[src/rtl/dtcm_ctrl_if.sv]
// LSU <-> DTCM command/response channel.
// The master is the LSU side, the slave is the controller.
interface dtcm_if #(
    parameter int AW = 16,
    parameter int DW = 32
);
    logic          dtcm_cmd_valid;
    logic          dtcm_cmd_ready;
    logic          dtcm_cmd_read;
    logic [AW-1:0] dtcm_cmd_addr;
    logic [DW-1:0] dtcm_cmd_wdata;
    logic [DW/8-1:0] dtcm_cmd_wmask;
    logic          dtcm_rsp_valid;
    logic          dtcm_rsp_ready;
    logic [DW-1:0] dtcm_rsp_rdata;

    modport master (
        output dtcm_cmd_valid,
        output dtcm_cmd_read,
        output dtcm_cmd_addr,
        output dtcm_cmd_wdata,
        output dtcm_cmd_wmask,
        input  dtcm_cmd_ready,
        input  dtcm_rsp_valid,
        input  dtcm_rsp_rdata,
        output dtcm_rsp_ready
    );

    modport slave (
        input  dtcm_cmd_valid,
        input  dtcm_cmd_read,
        input  dtcm_cmd_addr,
        input  dtcm_cmd_wdata,
        input  dtcm_cmd_wmask,
        output dtcm_cmd_ready,
        output dtcm_rsp_valid,
        output dtcm_rsp_rdata,
        input  dtcm_rsp_ready
    );
endinterface

[src/rtl/dtcm_ctrl.sv]
// Data TCM controller: LSU command/response bridge onto a 1-cycle SRAM.
// Responses fall through when idle, otherwise queue in a small FIFO.
module dtcm_ctrl #(
    parameter int AW        = 16,
    parameter int DW        = 32,
    parameter int RSP_DEPTH = 2
) (
    input  logic            clk,
    input  logic            rst_n,
    dtcm_if.slave           lsu,
    output logic            ram_cs,
    output logic            ram_we,
    output logic [AW-3:0]   ram_addr,
    output logic [DW/8-1:0] ram_wem,
    output logic [DW-1:0]   ram_din,
    input  logic [DW-1:0]   ram_dout
);
    localparam int PW = (RSP_DEPTH > 1) ? $clog2(RSP_DEPTH) : 1;
    localparam int CW = $clog2(RSP_DEPTH + 1);
    localparam logic [PW-1:0] LAST    = PW'(RSP_DEPTH - 1);
    localparam logic [CW:0]   CREDITS = (CW + 1)'(RSP_DEPTH);

    logic          pending;
    logic          pend_rd;
    logic [CW-1:0] count;
    logic [PW-1:0] head;
    logic [PW-1:0] tail;
    logic [DW-1:0] rsp_buf [RSP_DEPTH];

    logic          fire;
    logic          pop;
    logic          push;
    logic          buf_empty;
    logic [CW:0]   in_use;
    logic [DW-1:0] rsp_cur;
    logic          unused_addr;

    function automatic logic [PW-1:0] wrap_inc(input logic [PW-1:0] p);
        return (p == LAST) ? '0 : p + 1'b1;
    endfunction

    // Credit counts both buffered and in-flight responses, so an
    // accepted command always has a slot waiting for its SRAM result.
    assign buf_empty = (count == '0);
    assign in_use    = {1'b0, count} + (CW + 1)'(pending);

    assign lsu.dtcm_cmd_ready = rst_n & (in_use < CREDITS);
    assign fire = lsu.dtcm_cmd_valid & lsu.dtcm_cmd_ready;

    assign ram_cs   = fire;
    assign ram_we   = fire & ~lsu.dtcm_cmd_read;
    assign ram_addr = lsu.dtcm_cmd_addr[AW-1:2];
    assign ram_wem  = lsu.dtcm_cmd_wmask;
    assign ram_din  = lsu.dtcm_cmd_wdata;

    assign unused_addr = ^lsu.dtcm_cmd_addr[1:0];

    assign rsp_cur = pend_rd ? ram_dout : '0;

    assign lsu.dtcm_rsp_valid = ~buf_empty | pending;
    assign lsu.dtcm_rsp_rdata = buf_empty ? rsp_cur : rsp_buf[head];

    assign pop  = ~buf_empty & lsu.dtcm_rsp_ready;
    assign push = pending & ~(buf_empty & lsu.dtcm_rsp_ready);

    always_ff @(posedge clk or negedge rst_n) begin
        if (!rst_n) begin
            pending <= 1'b0;
            pend_rd <= 1'b0;
            count   <= '0;
            head    <= '0;
            tail    <= '0;
        end else begin
            pending <= fire;
            pend_rd <= fire & lsu.dtcm_cmd_read;
            if (pop) begin
                head <= wrap_inc(head);
            end
            if (push) begin
                tail <= wrap_inc(tail);
            end
            if (push && !pop) begin
                count <= count + 1'b1;
            end else if (pop && !push) begin
                count <= count - 1'b1;
            end
        end
    end

    // SRAM dout is only valid for one cycle, so it is captured here.
    always_ff @(posedge clk) begin
        if (push) begin
            rsp_buf[tail] <= rsp_cur;
        end
    end
endmodule

[src/flat_wrapper.sv]
// flat-port wrapper written by rule: the top's interface ports become plain ports
module dtcm_ctrl_flat 
#(
    parameter int AW        = 16,
    parameter int DW        = 32,
    parameter int RSP_DEPTH = 2
)
  (clk, rst_n, ram_cs, ram_we, ram_addr, ram_wem, ram_din, ram_dout, lsu_dtcm_cmd_valid, lsu_dtcm_cmd_read, lsu_dtcm_cmd_addr, lsu_dtcm_cmd_wdata, lsu_dtcm_cmd_wmask, lsu_dtcm_cmd_ready, lsu_dtcm_rsp_valid, lsu_dtcm_rsp_rdata, lsu_dtcm_rsp_ready);
  dtcm_if #(.AW(AW), .DW(DW)) lsu_i ();
  input  logic clk;
  input  logic rst_n;
  output logic ram_cs;
  output logic ram_we;
  output logic [AW-3:0] ram_addr;
  output logic [DW/8-1:0] ram_wem;
  output logic [DW-1:0] ram_din;
  input  logic [DW-1:0] ram_dout;
  input wire logic [$bits(lsu_i.dtcm_cmd_valid)-1:0] lsu_dtcm_cmd_valid;
  input wire logic [$bits(lsu_i.dtcm_cmd_read)-1:0] lsu_dtcm_cmd_read;
  input wire logic [$bits(lsu_i.dtcm_cmd_addr)-1:0] lsu_dtcm_cmd_addr;
  input wire logic [$bits(lsu_i.dtcm_cmd_wdata)-1:0] lsu_dtcm_cmd_wdata;
  input wire logic [$bits(lsu_i.dtcm_cmd_wmask)-1:0] lsu_dtcm_cmd_wmask;
  output wire logic [$bits(lsu_i.dtcm_cmd_ready)-1:0] lsu_dtcm_cmd_ready;
  output wire logic [$bits(lsu_i.dtcm_rsp_valid)-1:0] lsu_dtcm_rsp_valid;
  output wire logic [$bits(lsu_i.dtcm_rsp_rdata)-1:0] lsu_dtcm_rsp_rdata;
  input wire logic [$bits(lsu_i.dtcm_rsp_ready)-1:0] lsu_dtcm_rsp_ready;
  assign lsu_i.dtcm_cmd_valid = lsu_dtcm_cmd_valid;
  assign lsu_i.dtcm_cmd_read = lsu_dtcm_cmd_read;
  assign lsu_i.dtcm_cmd_addr = lsu_dtcm_cmd_addr;
  assign lsu_i.dtcm_cmd_wdata = lsu_dtcm_cmd_wdata;
  assign lsu_i.dtcm_cmd_wmask = lsu_dtcm_cmd_wmask;
  assign lsu_dtcm_cmd_ready = lsu_i.dtcm_cmd_ready;
  assign lsu_dtcm_rsp_valid = lsu_i.dtcm_rsp_valid;
  assign lsu_dtcm_rsp_rdata = lsu_i.dtcm_rsp_rdata;
  assign lsu_i.dtcm_rsp_ready = lsu_dtcm_rsp_ready;
  dtcm_ctrl #(.AW(AW), .DW(DW), .RSP_DEPTH(RSP_DEPTH)) u_core (.clk(clk), .rst_n(rst_n), .lsu(lsu_i), .ram_cs(ram_cs), .ram_we(ram_we), .ram_addr(ram_addr), .ram_wem(ram_wem), .ram_din(ram_din), .ram_dout(ram_dout));
endmodule
[config.mk]
export PLATFORM = ihp-sg13g2
export DESIGN_NAME = dtcm_ctrl_flat
export DESIGN_NICKNAME = d
export VERILOG_FILES = /design/src/rtl/dtcm_ctrl_if.sv /design/src/rtl/dtcm_ctrl.sv /design/src/flat_wrapper.sv
export SDC_FILE = /design/constraint.sdc
export NUM_CORES = 1
export LEC_CHECK = 0
export BUFFER_PORTS_ARGS = -buffer_cell sg13g2_buf_4
export CORE_AREA = 24 24 143 146
export CTS_CLUSTER_DIAMETER = 30
export DETAILED_ROUTE_END_ITERATION = 12
export DIE_AREA = 0 0 167 170
export PLACE_DENSITY = 0.86
export SLEW_MARGIN = 40
export SYNTH_ARGS = -nofsm -noshare
export SYNTH_HDL_FRONTEND = slang
export SYNTH_SLANG_ARGS = --single-unit
[constraint.sdc]
create_clock -name clk -period 1.1 [get_ports clk]
set_input_delay 0.22 -clock clk [delete_from_list [all_inputs] [get_ports clk]]
set_output_delay 0.22 -clock clk [all_outputs]
set_load 0.02 [all_outputs]
Word level (Yosys, flattened, before mapping):

Memories as Yosys holds them, arrays and structs flattened.
Index checks and enable logic that the tools add are counted.

* add/sub/neg operators: 5
* $lt $le $gt $ge: 1
* muxes and demuxes: 8
* bitwise gates (word level): 11
* reductions and logical operators: 6

Operators by type and width (number)
* 32-bit two-way mux: 2
* 1-bit AND: 7
* 1-bit two-way mux: 4
* 2-bit two-way mux: 2
* 2-bit by 1-bit adder with 3-bit output: 1
* 3-bit by 2-bit < comparator with 1-bit output, second input constant: 1
* 1-bit inverter: 3
* 1-bit adder, second input constant: 2
* 2-bit by 1-bit adder with 2-bit output, second input constant: 1
* 1-bit logical AND: 2
* 1-bit zero test: 2
* 2-bit zero test: 1
* 2-bit nonzero test: 1
* 2-bit by 1-bit subtractor with 2-bit output, second input constant: 1
* 1-bit OR: 1

* bits in registers: 6
* RAM bits: 64
* input bits: 89
* output and inout port bits: 86
* word-level logic and storage cells: 37
* memories: 1

Memory list
* u_core.rsp_buf: words 2, width 32, read ports 1, clocked after memory_dff 0, wr ports 1, line dtcm_ctrl.sv:28 `logic [DW-1:0] rsp_buf [RSP_DEPTH];`

Depth between registers and ports, before layout:

Gate-level depths: netlist of run 1.

* word-level depth: 8
* mapped depth: 5
* depth with buffers taken out: 3

Worst setup path after synthesis of run 1:

Ideal clock, no wire load.

* path kind: register to output
* start point: register u_core.pending
* end point: output port ram_we
* arrival: 0.998 ns
* required time: 0.880 ns
* slack: -0.118 ns
* stages on the path, launching flop included: 4
* path buffers: 0
* path through: dfrbpq_1 and2_1 nor4_1 nor2b_1

* longest elaborated chain between the ends: 5

RTL lines
* start: declaration: line dtcm_ctrl.sv:23 `logic pending;`
* start signal: assignment: line dtcm_ctrl.sv:74 `pending <= fire;`
* 2-bit by 1-bit adder with 3-bit output: line dtcm_ctrl.sv:45 `assign in_use = {1'b0, count} + (CW + 1)'(pending);`
* 3-bit by 2-bit < comparator with 1-bit output: line dtcm_ctrl.sv:47 `assign lsu.dtcm_cmd_ready = rst_n & (in_use < CREDITS);`
* 1-bit AND: line dtcm_ctrl.sv:47
* 1-bit AND: line dtcm_ctrl.sv:48 `assign fire = lsu.dtcm_cmd_valid & lsu.dtcm_cmd_ready;`
* named net ram_cs: line flat_wrapper.sv:12 `output logic ram_cs;`
* 1-bit AND: line dtcm_ctrl.sv:51 `assign ram_we = fire & ~lsu.dtcm_cmd_read;`
* end: declaration: line flat_wrapper.sv:13 `output logic ram_we;`

The timed path passes the listed nets, and every way through them passes these cells.

Worst setup path in the final report of run 1:

* start point: register u_core.head
* end point: output port lsu_dtcm_rsp_rdata[19]

* longest elaborated chain between the ends: 2

RTL lines
* start: declaration: line dtcm_ctrl.sv:26 `logic [PW-1:0] head;`
* start signal: assignment: line dtcm_ctrl.sv:77 `head <= wrap_inc(head);`
* memory 2 x 32 bit
* 32-bit two-way mux: line dtcm_ctrl.sv:61 `assign lsu.dtcm_rsp_rdata = buf_empty ? rsp_cur : rsp_buf[head];`
* end: declaration: line flat_wrapper.sv:25 `output wire logic [$bits(lsu_i.dtcm_rsp_rdata)-1:0] lsu_dtcm_rsp_rdata;`

No other way between the ends.

==> impl_results.md, run 1 <==
* Final wirelength at 12.8 mm
* Arrival time worst endpoint at 1100 ps
* Relative slew slack at 92.2%
* Cell count after synthesis at 327
* Max Cap Viol at 0
* Fin. Hold Viols at 0
* Max-fanout violation count at 1
* Antenna violations before repair at 0
* Setup crit end kind: output pin
* Outcome: finished, violations left
* CTS tree: built
* Top-area cell type share of the netlist area at 49.4%
* Effective utilization at floorplan at about 50%
* Die Ht at 170 um
* Worst r2r path cells at 7
* Hold Path Class: input pin to flip-flop
* WL Metal3 at 5.13 mm
* RSZ-0062 raised after global routing: true
* Num CTS Buffers at 17
* Total number of vias at 2520
* Setup violators final at 42
* Area grow syn2layout at 32.4%
* FILL cells at around 650
* Vias in the first global route at approximately 2.9k
* F_max at around 760 MHz
* IO Port Bufs at 72
* Worst-path maximum fanout at 8
* DR WL/cell at roughly 27 um
* Failing checks: max-fanout violations, negative setup slack
* Post-route setup TNS at -6930 ps
* Diodes inserted at 0
* # clock sinks at 70
* Yosys reg bits at 70
* Clk_skew at around 3.8 ps
* Final Core Density at 66.1%
* Predominant post-synthesis flop cell: dfrbpq_1
* Setup CP Type: flip-flop to output pin
* Netlist Area Pre-Place at roughly 6900 um2
* Syn Area/Cell at between 20 and 25 um2
* Residual DRC at 0
* Remaining Overflow, GRT at 0
* Fin crit period at between 1000 and 1500 ps
* Htree depth at 4
* Total power per unit cell area at 904 nW/um2
* Post-synthesis cell type count at 21
* Worst skew pair latency at 340 ps
* DRT Pass-1 Iters at 4
* Most instantiated library cell after synthesis: mux2_1
* Setup ws final at -223 ps
* Critical Path RT at 880 ps
* Die footprint at roughly 28000 um2
* Nets at 552
* Row count at 31
* Pleak at 375 nW
* Startpoint class of the critical path: flip-flop
* Hold depth at 2
* CTS Buffer Depth at 2
* Metal2 WL at 7.45 mm
* Measured slew at the worst slew-check pin at 196 ps
* Final worst-path cycle share at 120%
* Largest net degree at the start of global routing at 17
* Gpl congestion at between 0.5 and 0.6
* DR iter-0 viols at 104
* # IOs at 175
* GRT Resource Usage Total at 6.40%
* Die Span X at 167 um
* CTS clk-pin slew, worst paths at 30 ps
* Core area at 13900 um2
* Synth area leader: dfrbpq_1
* Post-route ant nets at 0
* Most frequent cells after synthesis: mux2_1, dfrbpq_1, buf_1, and2_1, buf_2
* Max Transition Viols Final at 0
* Top cells by area, synth: dfrbpq_1, mux2_1, buf_1
* Clock tree root buffer cell: buf_4
* Tot Pwr at 8.31 mW
* Share of cells above drive strength 1 at 32.1%
* Yosys warning total at 1
* Seq/Total Area, Yosys at between 40 and 50%
* Metal4 routed WL at 202 um
* Detail Placement HPWL at a little under 10 mm
* VDD IR max at 0.0205 V
* Vias/cell at 5.35
* First-pass GRT wire length at 20.2 mm
* Hold_buf cts at 0
* Well tap count at 0
## final timing paths
check                                                   to                         from  slack, ps
setup / recovery                    lsu_dtcm_rsp_rdata[19]      u_core.head$_DFFE_PN0P_       -220
hold / removal                    u_core.pend_rd$_DFF_PN0_            lsu_dtcm_cmd_read         50
setup reg to reg           u_core.rsp_buf[1][14]$_DFFE_PP_  u_core.count[0]$_DFFE_PN0P_        -20
hold reg to reg                    u_core.tail$_DFFE_PN0P_      u_core.tail$_DFFE_PN0P_        290
max in group asynchronous         u_core.pend_rd$_DFF_PN0_                        rst_n        990
min in group asynchronous      u_core.count[1]$_DFFE_PN0P_                        rst_n         90
## placed cells by master (no fill, tap or decap), types with 2 or more instances in the layout
cell type  instances
a21oi_1            3
a21oi_2            2
and2_1            23
and2_2            11
buf_1             12
buf_16             5
buf_2             14
buf_4             77
buf_8             32
dfrbpq_1          65
dfrbpq_2           5
inv_1             13
mux2_1           128
nor2_1             3
o21ai_1            2
tiehi             64
xor2_1             2
## layer usage
metal | global-route usage (%) | vias up | share of wire, %
Metal1 | - | 1348 | -
Metal5 | 0 | - | 0
Metal3 | 9.15 | 30 | 40
Metal4 | 0.239 | 0 | 1.6
Metal2 | 17.2 | 1142 | 58
## cells by family (layout without fill, tap and decap cells)
family          after synthesis  count (layout)  share of synthesized area, %
other cells                   1              64                         0.105
simple gates                 45              45                          5.80
mux                         128             128                          33.5
xor+xnor                      3               3                         0.627
compound gates                8               8                          1.28
flops                        70              70                          49.4
buf+inv                      72             153                          9.31
## stage by stage
| step | std cells | hold slack, ps | worst slack (ps) | cell area (um2) |
|---|---|---|---|---|
| floorplan | 390 | 264 | 65.9 | 7410 |
| global placement | 428 | 275 | 4.86 | 8180 |
| detailed placement | 428 | 279 | -18.5 | 8180 |
| CTS | 467 | 39.2 | -233 | 9100 |
| global route | 471 | 30.0 | -291 | 9190 |
| finish | 471 | 49.5 | -223 | 9190 |
## flip-flops by register name, indices dropped and copies added, names as in the netlist
signal and count:
u_core.rsp_buf 64, u_core.pending 1, u_core.count 2, u_core.pend_rd 1
u_core.head 1, u_core.tail 1
## layout make-up
type	instances	area, um2	share of cell area, %
sequential	70	3440	37.4
multi-input combinational	184	2900	31.6
timing repair buffer	123	1920	20.9
tie	64	464	5.05
clock buffer	17	392	4.26
clock inverter	10	54.4	0.592
inverter	3	16.3	0.178
## repair_timing
action,4_1_cts,5_1_grt
setup buffers,12,5
pin swaps,5,2
endpoints found under the setup margin,60,100
endpoints found under the hold margin,0,0
gates resized for setup,58,16
## critical path, cell delays in order, from the launching register on
cell	delay, ps
dfrbpq_2	210
buf_16	90
buf_16	70
mux2_1	160
mux2_1	130
buf_4	90
## power by group
group | internal, mW | switching [mW]
logic | 1.52 | 0.757
registers | 4.04 | 0.159
clock network | 1.12 | 0.708
total | 6.69 | 1.62
Power figures use the tool's default switching activity.
==> run 2: changes to the inputs <==
- SETUP_SLACK_MARGIN: unset -> 0.02
==> impl_results.md, run 2 (synthesis results as in run 1) <==
* Worst r2r path cells at 7 (unchanged)
* RSZ-0062 raised after global routing: true (unchanged)
* Commonest non-fill, non-tap cell in the layout: mux2_1 (unchanged)
* Worst skew pair latency at 340 ps (about the same)
* Htree depth at 4 (unchanged)
* Max-fanout violation count at 1 (unchanged)
* Final worst-path cycle share at 122% (was 120%)
* Arrival time worst endpoint at 1130 ps (was 1100 ps)
* Core area at 13900 um2 (unchanged)
* Flop-to-flop setup slack at 40 ps (was -20 ps)
* Largest net degree at the start of global routing at 17 (unchanged)
* Post-route design area at 9560 um2 (was 9190 um2)
* Clk_skew at 3.19 ps (was 3.78 ps)
* IO Port Bufs at 72 (unchanged)
* Vias/cell at 5.41 (was 5.35)
* Well tap count at 0 (unchanged)
* Residual DRC at 0 (unchanged)
* Hold depth at 2 (unchanged)
* HP Start: lsu_dtcm_cmd_read (unchanged)
* Max reg flops at 64 (unchanged)
* Relative slew slack at 92.1% (was 92.2%)
* Setup crit end kind: output pin (unchanged)
* Reg with most FFs: u_core.rsp_buf (unchanged)
* # clock sinks at 70 (unchanged)
* DR WL/cell at 28.0 um (was 27.1 um)
* Max Transition Viols Final at 0 (unchanged)
* Area grow syn2layout at 37.8% (was 32.4%)
* Final Core Density at 68.8% (was 66.1%)
* Post-route setup TNS at -7310 ps (was -6930 ps)
* Fin. Hold Viols at 0 (unchanged)
* Cells after DPL at 428 (unchanged)
* Vias in the first global route at 2903 (was 2893)
* Final std cells w/o fill at 476 (was 471)
* CTS clk-pin slew, worst paths at 30 ps (about the same)
* First-pass GRT wire length at 20.2 mm (about the same)
* Final wirelength at 13.3 mm (was 12.8 mm)
* Die footprint at 28400 um2 (unchanged)
* CTS tree: built (unchanged)
* DR iter-0 viols at 99 (was 104)
* Setup violators final at 36 (was 42)
* Total number of vias at 2573 (was 2520)
* Hold Path Class: input pin to flip-flop (unchanged)
* Pleak at 369 nW (was 375 nW)
* Worst hold endpoint: u_core.pend_rd$_DFF_PN0_ (unchanged)
* Num CTS Buffers at 17 (unchanged)
* Nets at 557 (was 552)
* F_max at 743 MHz (was 756 MHz)
* Placed instance area at 8180 um2 (unchanged)
* Antenna violations before repair at 0 (unchanged)
* Die Span X at 167 um (unchanged)
* VDD IR max at 0.0261 V (was 0.0205 V)
* DRT Pass-1 Iters at 4 (unchanged)
* Failing checks: max-fanout violations, negative setup slack (unchanged)
* # IOs at 175 (unchanged)
* Clock tree root buffer cell: buf_4 (unchanged)
* GRT Resource Usage Total at 6.42% (was 6.40%)
* Max Cap Viol at 0 (unchanged)
* Measured slew at the worst slew-check pin at 197 ps (was 196 ps)
* Worst R2R End: u_core.rsp_buf[1][14]$_DFFE_PP_ (unchanged)
* Remaining Overflow, GRT at 0 (unchanged)
* Detail Placement HPWL at 9.78 mm (unchanged)
* Final Hold Slack at 47.8 ps (was 49.5 ps)
* Die Ht at 170 um (unchanged)
* Hold_buf cts at 0 (unchanged)
* Worst-path maximum fanout at 8 (unchanged)
* Most frequent cells in the layout: mux2_1, buf_4, dfrbpq_1, tiehi, buf_8 (unchanged)
* Setup ws final at -246 ps (was -223 ps)
* Row count at 31 (unchanged)
* Critical Path RT at 880 ps (about the same)
* Gpl congestion at 0.514 (unchanged)
* Fin crit period at 1350 ps (was 1320 ps)
* Regs by FF count: u_core.rsp_buf (64), u_core.count (2) (unchanged)
* Diodes inserted at 0 (unchanged)
* CTS Buffer Depth at 2 (unchanged)
* Post-route ant nets at 0 (unchanged)
* Outcome: finished, violations left (unchanged)
* Effective utilization at floorplan at 50.0% (unchanged)
* Startpoint class of the critical path: flip-flop (unchanged)
* Share of cells above drive strength 1 at 32.8% (was 32.1%)
* Setup CP Type: flip-flop to output pin (unchanged)
* Total power per unit cell area at 893 nW/um2 (was 904 nW/um2)
* Reg2Reg Launch Point: u_core.count[1]$_DFFE_PN0P_ (was u_core.count[0]$_DFFE_PN0P_)
run 2: changes by cell type in the layout (fill, tap and decap cells not counted):
cell,before,now
buf_8,32,44
buf_2,14,6
buf_16,5,10
buf_4,77,72
and2_1,23,22
and2_2,11,12
buf_1,12,13
run 2: what timing repair did:
action	in CTS	in global routing
setup buffers	14	8
gates resized for setup	59	49
pin swaps	5	3
endpoints found under the setup margin	62	98
run 2: layout make-up:
class	instances	area [um2]
clock buffer	17	392
timing repair buffer	128	2290
sequential	70	3440
clock inverter	10	54.4
multi-input combinational	184	2900
inverter	3	16.3
fill	606	4330
tie	64	464
run 2: per-layer routing:
metal / up-vias / track usage (%) / wire length (um)
Metal1: 1359 / - / -
Metal2: 1180 / 17.3 / 7940
Metal3: 34 / 9.20 / 5220
Metal4: 0 / 0.239 / 184
Metal5: - / 0 / 0
run 2: power breakdown:
group	total (mW)	internal, mW	switching (mW)
Clock	1.85	1.12	0.725
Sequential	4.20	4.04	0.161
Combinational	2.49	1.69	0.799
run 2: how the worst max path moves through the flow:
stage | startpoint | endpoint | slack [ps] | cells past startpoint
final | u_core.head$_DFFE_PN0P_ | lsu_dtcm_rsp_rdata[1] | -250 | 5
after floorplan | u_core.pending$_DFF_PN0_ | ram_we | 70 | 3
after detailed placement | u_core.count[1]$_DFFE_PN0P_ | u_core.rsp_buf[1][26]$_DFFE_PP_ | -20 | 5
after CTS | u_core.head$_DFFE_PN0P_ | lsu_dtcm_rsp_rdata[19] | -230 | 5
after global routing | u_core.head$_DFFE_PN0P_ | lsu_dtcm_rsp_rdata[1] | -300 | 5
after global placement | u_core.count[1]$_DFFE_PN0P_ | u_core.rsp_buf[0][26]$_DFFE_PP_ | 5 | 5
run 2: critical path, stage by stage, from the launching register on:
cell      delay (ps)
dfrbpq_2         210
buf_16           100
buf_16            70
mux2_1           160
mux2_1           150
buf_8             90
run 2: through the flow:
step	setup slack, ps	total power, mW
after floorplan	65.9	5.58
after global placement	4.86	6.00
after detailed placement	-18.5	6.05
after CTS	-233	8.32
after global routing	-301	8.87
final	-246	8.54
==> run 3: changes to the inputs <==
- CORE_AREA: 24 24 143 146 -> 24 24 166 127
- DIE_AREA: 0 0 167 170 -> 0 0 190 151
==> impl_results.md, run 3 (synthesis results as in run 1) <==
* Clock tree root buffer cell: buf_8 (was buf_4)
* Buffers and inverters on the worst path at 3 (unchanged)
* Tot Pwr at 9.75 mW (was 8.54 mW)
* First-pass GRT wire length at 20.0 mm (was 20.2 mm)
* Setup CP Type: flip-flop to output pin (unchanged)
* Diodes inserted at 0 (unchanged)
* CP most frequent cell: buf_8
* GRT Resource Usage Total at 6.29% (was 6.42%)
* Detail Placement HPWL at 9.51 mm (was 9.78 mm)
* IO Port Bufs at 72 (unchanged)
* Die Span X at 190 um (was 167 um)
* Hold Path Class: input pin to flip-flop (unchanged)
* Worst-path maximum fanout at 8 (unchanged)
* Failing checks: max-fanout violations, negative setup slack (unchanged)
* Remaining Overflow, GRT at 0 (unchanged)
* Share of cells above drive strength 1 at 30.8% (was 32.8%)
* VDD IR max at 0.00768 V (was 0.0261 V)
* Arrival time worst endpoint at 1050 ps (was 1130 ps)
* Crit path from: u_core.count[0]$_DFFE_PN0P_ (was u_core.head$_DFFE_PN0P_)
* Max Transition Viols Final at 0 (unchanged)
* Outcome: finished, violations left (unchanged)
* Relative slew slack at 92.9% (was 92.1%)
* Worst R2R End: u_core.rsp_buf[0][31]$_DFFE_PP_ (was u_core.rsp_buf[1][14]$_DFFE_PP_)
* Worst setup path endpoint: lsu_dtcm_rsp_rdata[19] (was lsu_dtcm_rsp_rdata[1])
* Cells after DPL at 430 (was 428)
* CTS clk-pin slew, worst paths at 30 ps (about the same)
* Commonest non-fill, non-tap cell in the layout: mux2_1 (unchanged)
* Vias in the first global route at 2995 (was 2903)
* Reg2Reg Launch Point: u_core.count[0]$_DFFE_PN0P_ (was u_core.count[1]$_DFFE_PN0P_)
* Area grow syn2layout at 42.1% (was 37.8%)
* Switching share of power at 19.1% (was 19.7%)
* Final std cells w/o fill at 494 (was 476)
* # IOs at 175 (unchanged)
* CTS tree: built (unchanged)
* DR WL/cell at 27.4 um (was 28.0 um)
* Most frequent cells in the layout: mux2_1, buf_4, dfrbpq_1, tiehi, buf_8 (unchanged)
* Die footprint at 28700 um2 (was 28400 um2)
* Final Core Density at 70.9% (was 68.8%)
* Num CTS Buffers at 17 (unchanged)
* Internal Power at 7.89 mW (was 6.86 mW)
* Die Ht at 151 um (was 170 um)
* Psw at 1.86 mW (was 1.69 mW)
* Antenna violations before repair at 0 (unchanged)
* Final worst-path cycle share at 116% (was 122%)
* Fin. Hold Viols at 0 (unchanged)
* F_max at 786 MHz (was 743 MHz)
* Htree depth at 4 (unchanged)
* Largest net degree at the start of global routing at 17 (unchanged)
* Hold_buf cts at 0 (unchanged)
* Pleak at 360 nW (was 369 nW)
* Regs by FF count: u_core.rsp_buf (64), u_core.count (2) (unchanged)
* Comb power frac at 25.1% (was 29.1%)
* Final wirelength at 13.5 mm (was 13.3 mm)
* Max reg flops at 64 (unchanged)
* Row count at 26 (was 31)
* Total power per unit cell area at 989 nW/um2 (was 893 nW/um2)
* Share of power burned in registers at 43.1% (was 49.2%)
* Vias/cell at 5.36 (was 5.41)
* CP max-delay cell: dfrbpq_2 (unchanged)
* Reg with most FFs: u_core.rsp_buf (unchanged)
* Clk_skew at 2.84 ps (was 3.19 ps)
* Total number of vias at 2646 (was 2573)
* Well tap count at 0 (unchanged)
* CTS Buffer Depth at 2 (unchanged)
* Cells along the critical path: nor2_2 > buf_8 > buf_16 > mux2_2 > buf_8 (was buf_16 > buf_16 > mux2_1 > mux2_1 > buf_8)
* Post-route ant nets at 0 (unchanged)
* Largest delay contributor family on the critical path: buffers and inverters (was multiplexers)
* Max Cap Viol at 0 (unchanged)
* Flop-to-flop setup slack at 30 ps (was 40 ps)
* Max-fanout violation count at 1 (unchanged)
* Setup ws final at -172 ps (was -246 ps)
* Measured slew at the worst slew-check pin at 177 ps (was 197 ps)
* DRT Pass-1 Iters at 4 (unchanged)
* Nets at 575 (was 557)
* Effective utilization at floorplan at 49.9% (was 50.0%)
* Crit. path cell count at 5 (unchanged)
* Clk pwr share at 31.7% (was 21.6%)
* Setup violators final at 36 (unchanged)
* Worst skew pair latency at 290 ps (was 340 ps)
* CP peak stage delay at 190 ps (was 210 ps)
* Core area at 13900 um2 (about the same)
* DR iter-0 viols at 150 (was 99)
* Critical Path RT at 880 ps (about the same)
* HP Start: lsu_dtcm_cmd_read (unchanged)
* # clock sinks at 70 (unchanged)
* Fin crit period at 1270 ps (was 1350 ps)
* Gpl congestion at 0.519 (was 0.514)
* RSZ-0062 raised after global routing: true (unchanged)
* Worst r2r path cells at 7 (unchanged)
* Startpoint class of the critical path: flip-flop (unchanged)
* Setup crit end kind: output pin (unchanged)
* Residual DRC at 0 (unchanged)
==> run 3: area by class of cell <==
cell class,count,area [um2]
Inverter,3,16.3
Tie cell,64,464
Sequential cell,70,3440
Multi-Input combinational cell,184,2900
Fill cell,572,4060
Clock buffer,17,749
Clock inverter,10,54.4
Timing Repair Buffer,146,2240
==> run 3: per-stage QoR <==
step	hold slack, ps	area, um2	setup TNS (ps)	setup WS [ps]
after detailed placement	284	8320	0	41.6
after global routing	65.1	9860	-7990	-241
after global placement	273	8320	0	41.3
after CTS	72.5	9530	-5930	-196
final	87.2	9860	-5300	-172
after floorplan	264	7410	0	65.9
==> run 3: power by group through the flow <==
stage	combinational [mW]	clock (mW)	sequential, mW
floorplan	1.42	0	4.17
global placement	1.92	0	4.20
detailed placement	1.94	0	4.23
CTS	2.26	3.12	4.20
global route	2.60	3.24	4.24
finish	2.45	3.10	4.21
==> run 3: worst reg2reg max path, stage delays in order (launching register included) <==
cell,delay (ps)
dfrbpq_2,190
nor2_2,110
buf_8,110
buf_2,90
a21oi_2,100
buf_8,110
buf_2,100
mux2_1,140
==> run 3: worst min-delay path by stage <==
stage	to	slack, ps	cells past startpoint
2_1_floorplan	u_core.tail$_DFFE_PN0P_	260	1
3_3_place_gp	u_core.tail$_DFFE_PN0P_	270	1
3_5_place_dp	u_core.tail$_DFFE_PN0P_	280	1
4_1_cts	u_core.pend_rd$_DFF_PN0_	70	2
5_1_grt	u_core.pend_rd$_DFF_PN0_	70	2
6_report	u_core.pend_rd$_DFF_PN0_	90	2
==> run 3: what timing repair did <==
| item | CTS | global route |
|---|---|---|
| pin swaps | 3 | 5 |
| setup buffers | 15 | 23 |
| setup endpoints to repair | 36 | 78 |
| gates resized for setup | 46 | 23 |
| gates cloned | 0 | 0 |
==> run 3: per-layer routing <==
layer | global-route usage (%) | part of all wire (%) | vias up | routed length (um)
Metal2 | 15.2 | 53 | 1191 | 7230
Metal1 | - | - | 1395 | -
Metal4 | 0.290 | 2.1 | 2 | 281
Metal5 | 0 | 0.037 | - | 5
Metal3 | 10.3 | 45 | 58 | 6030
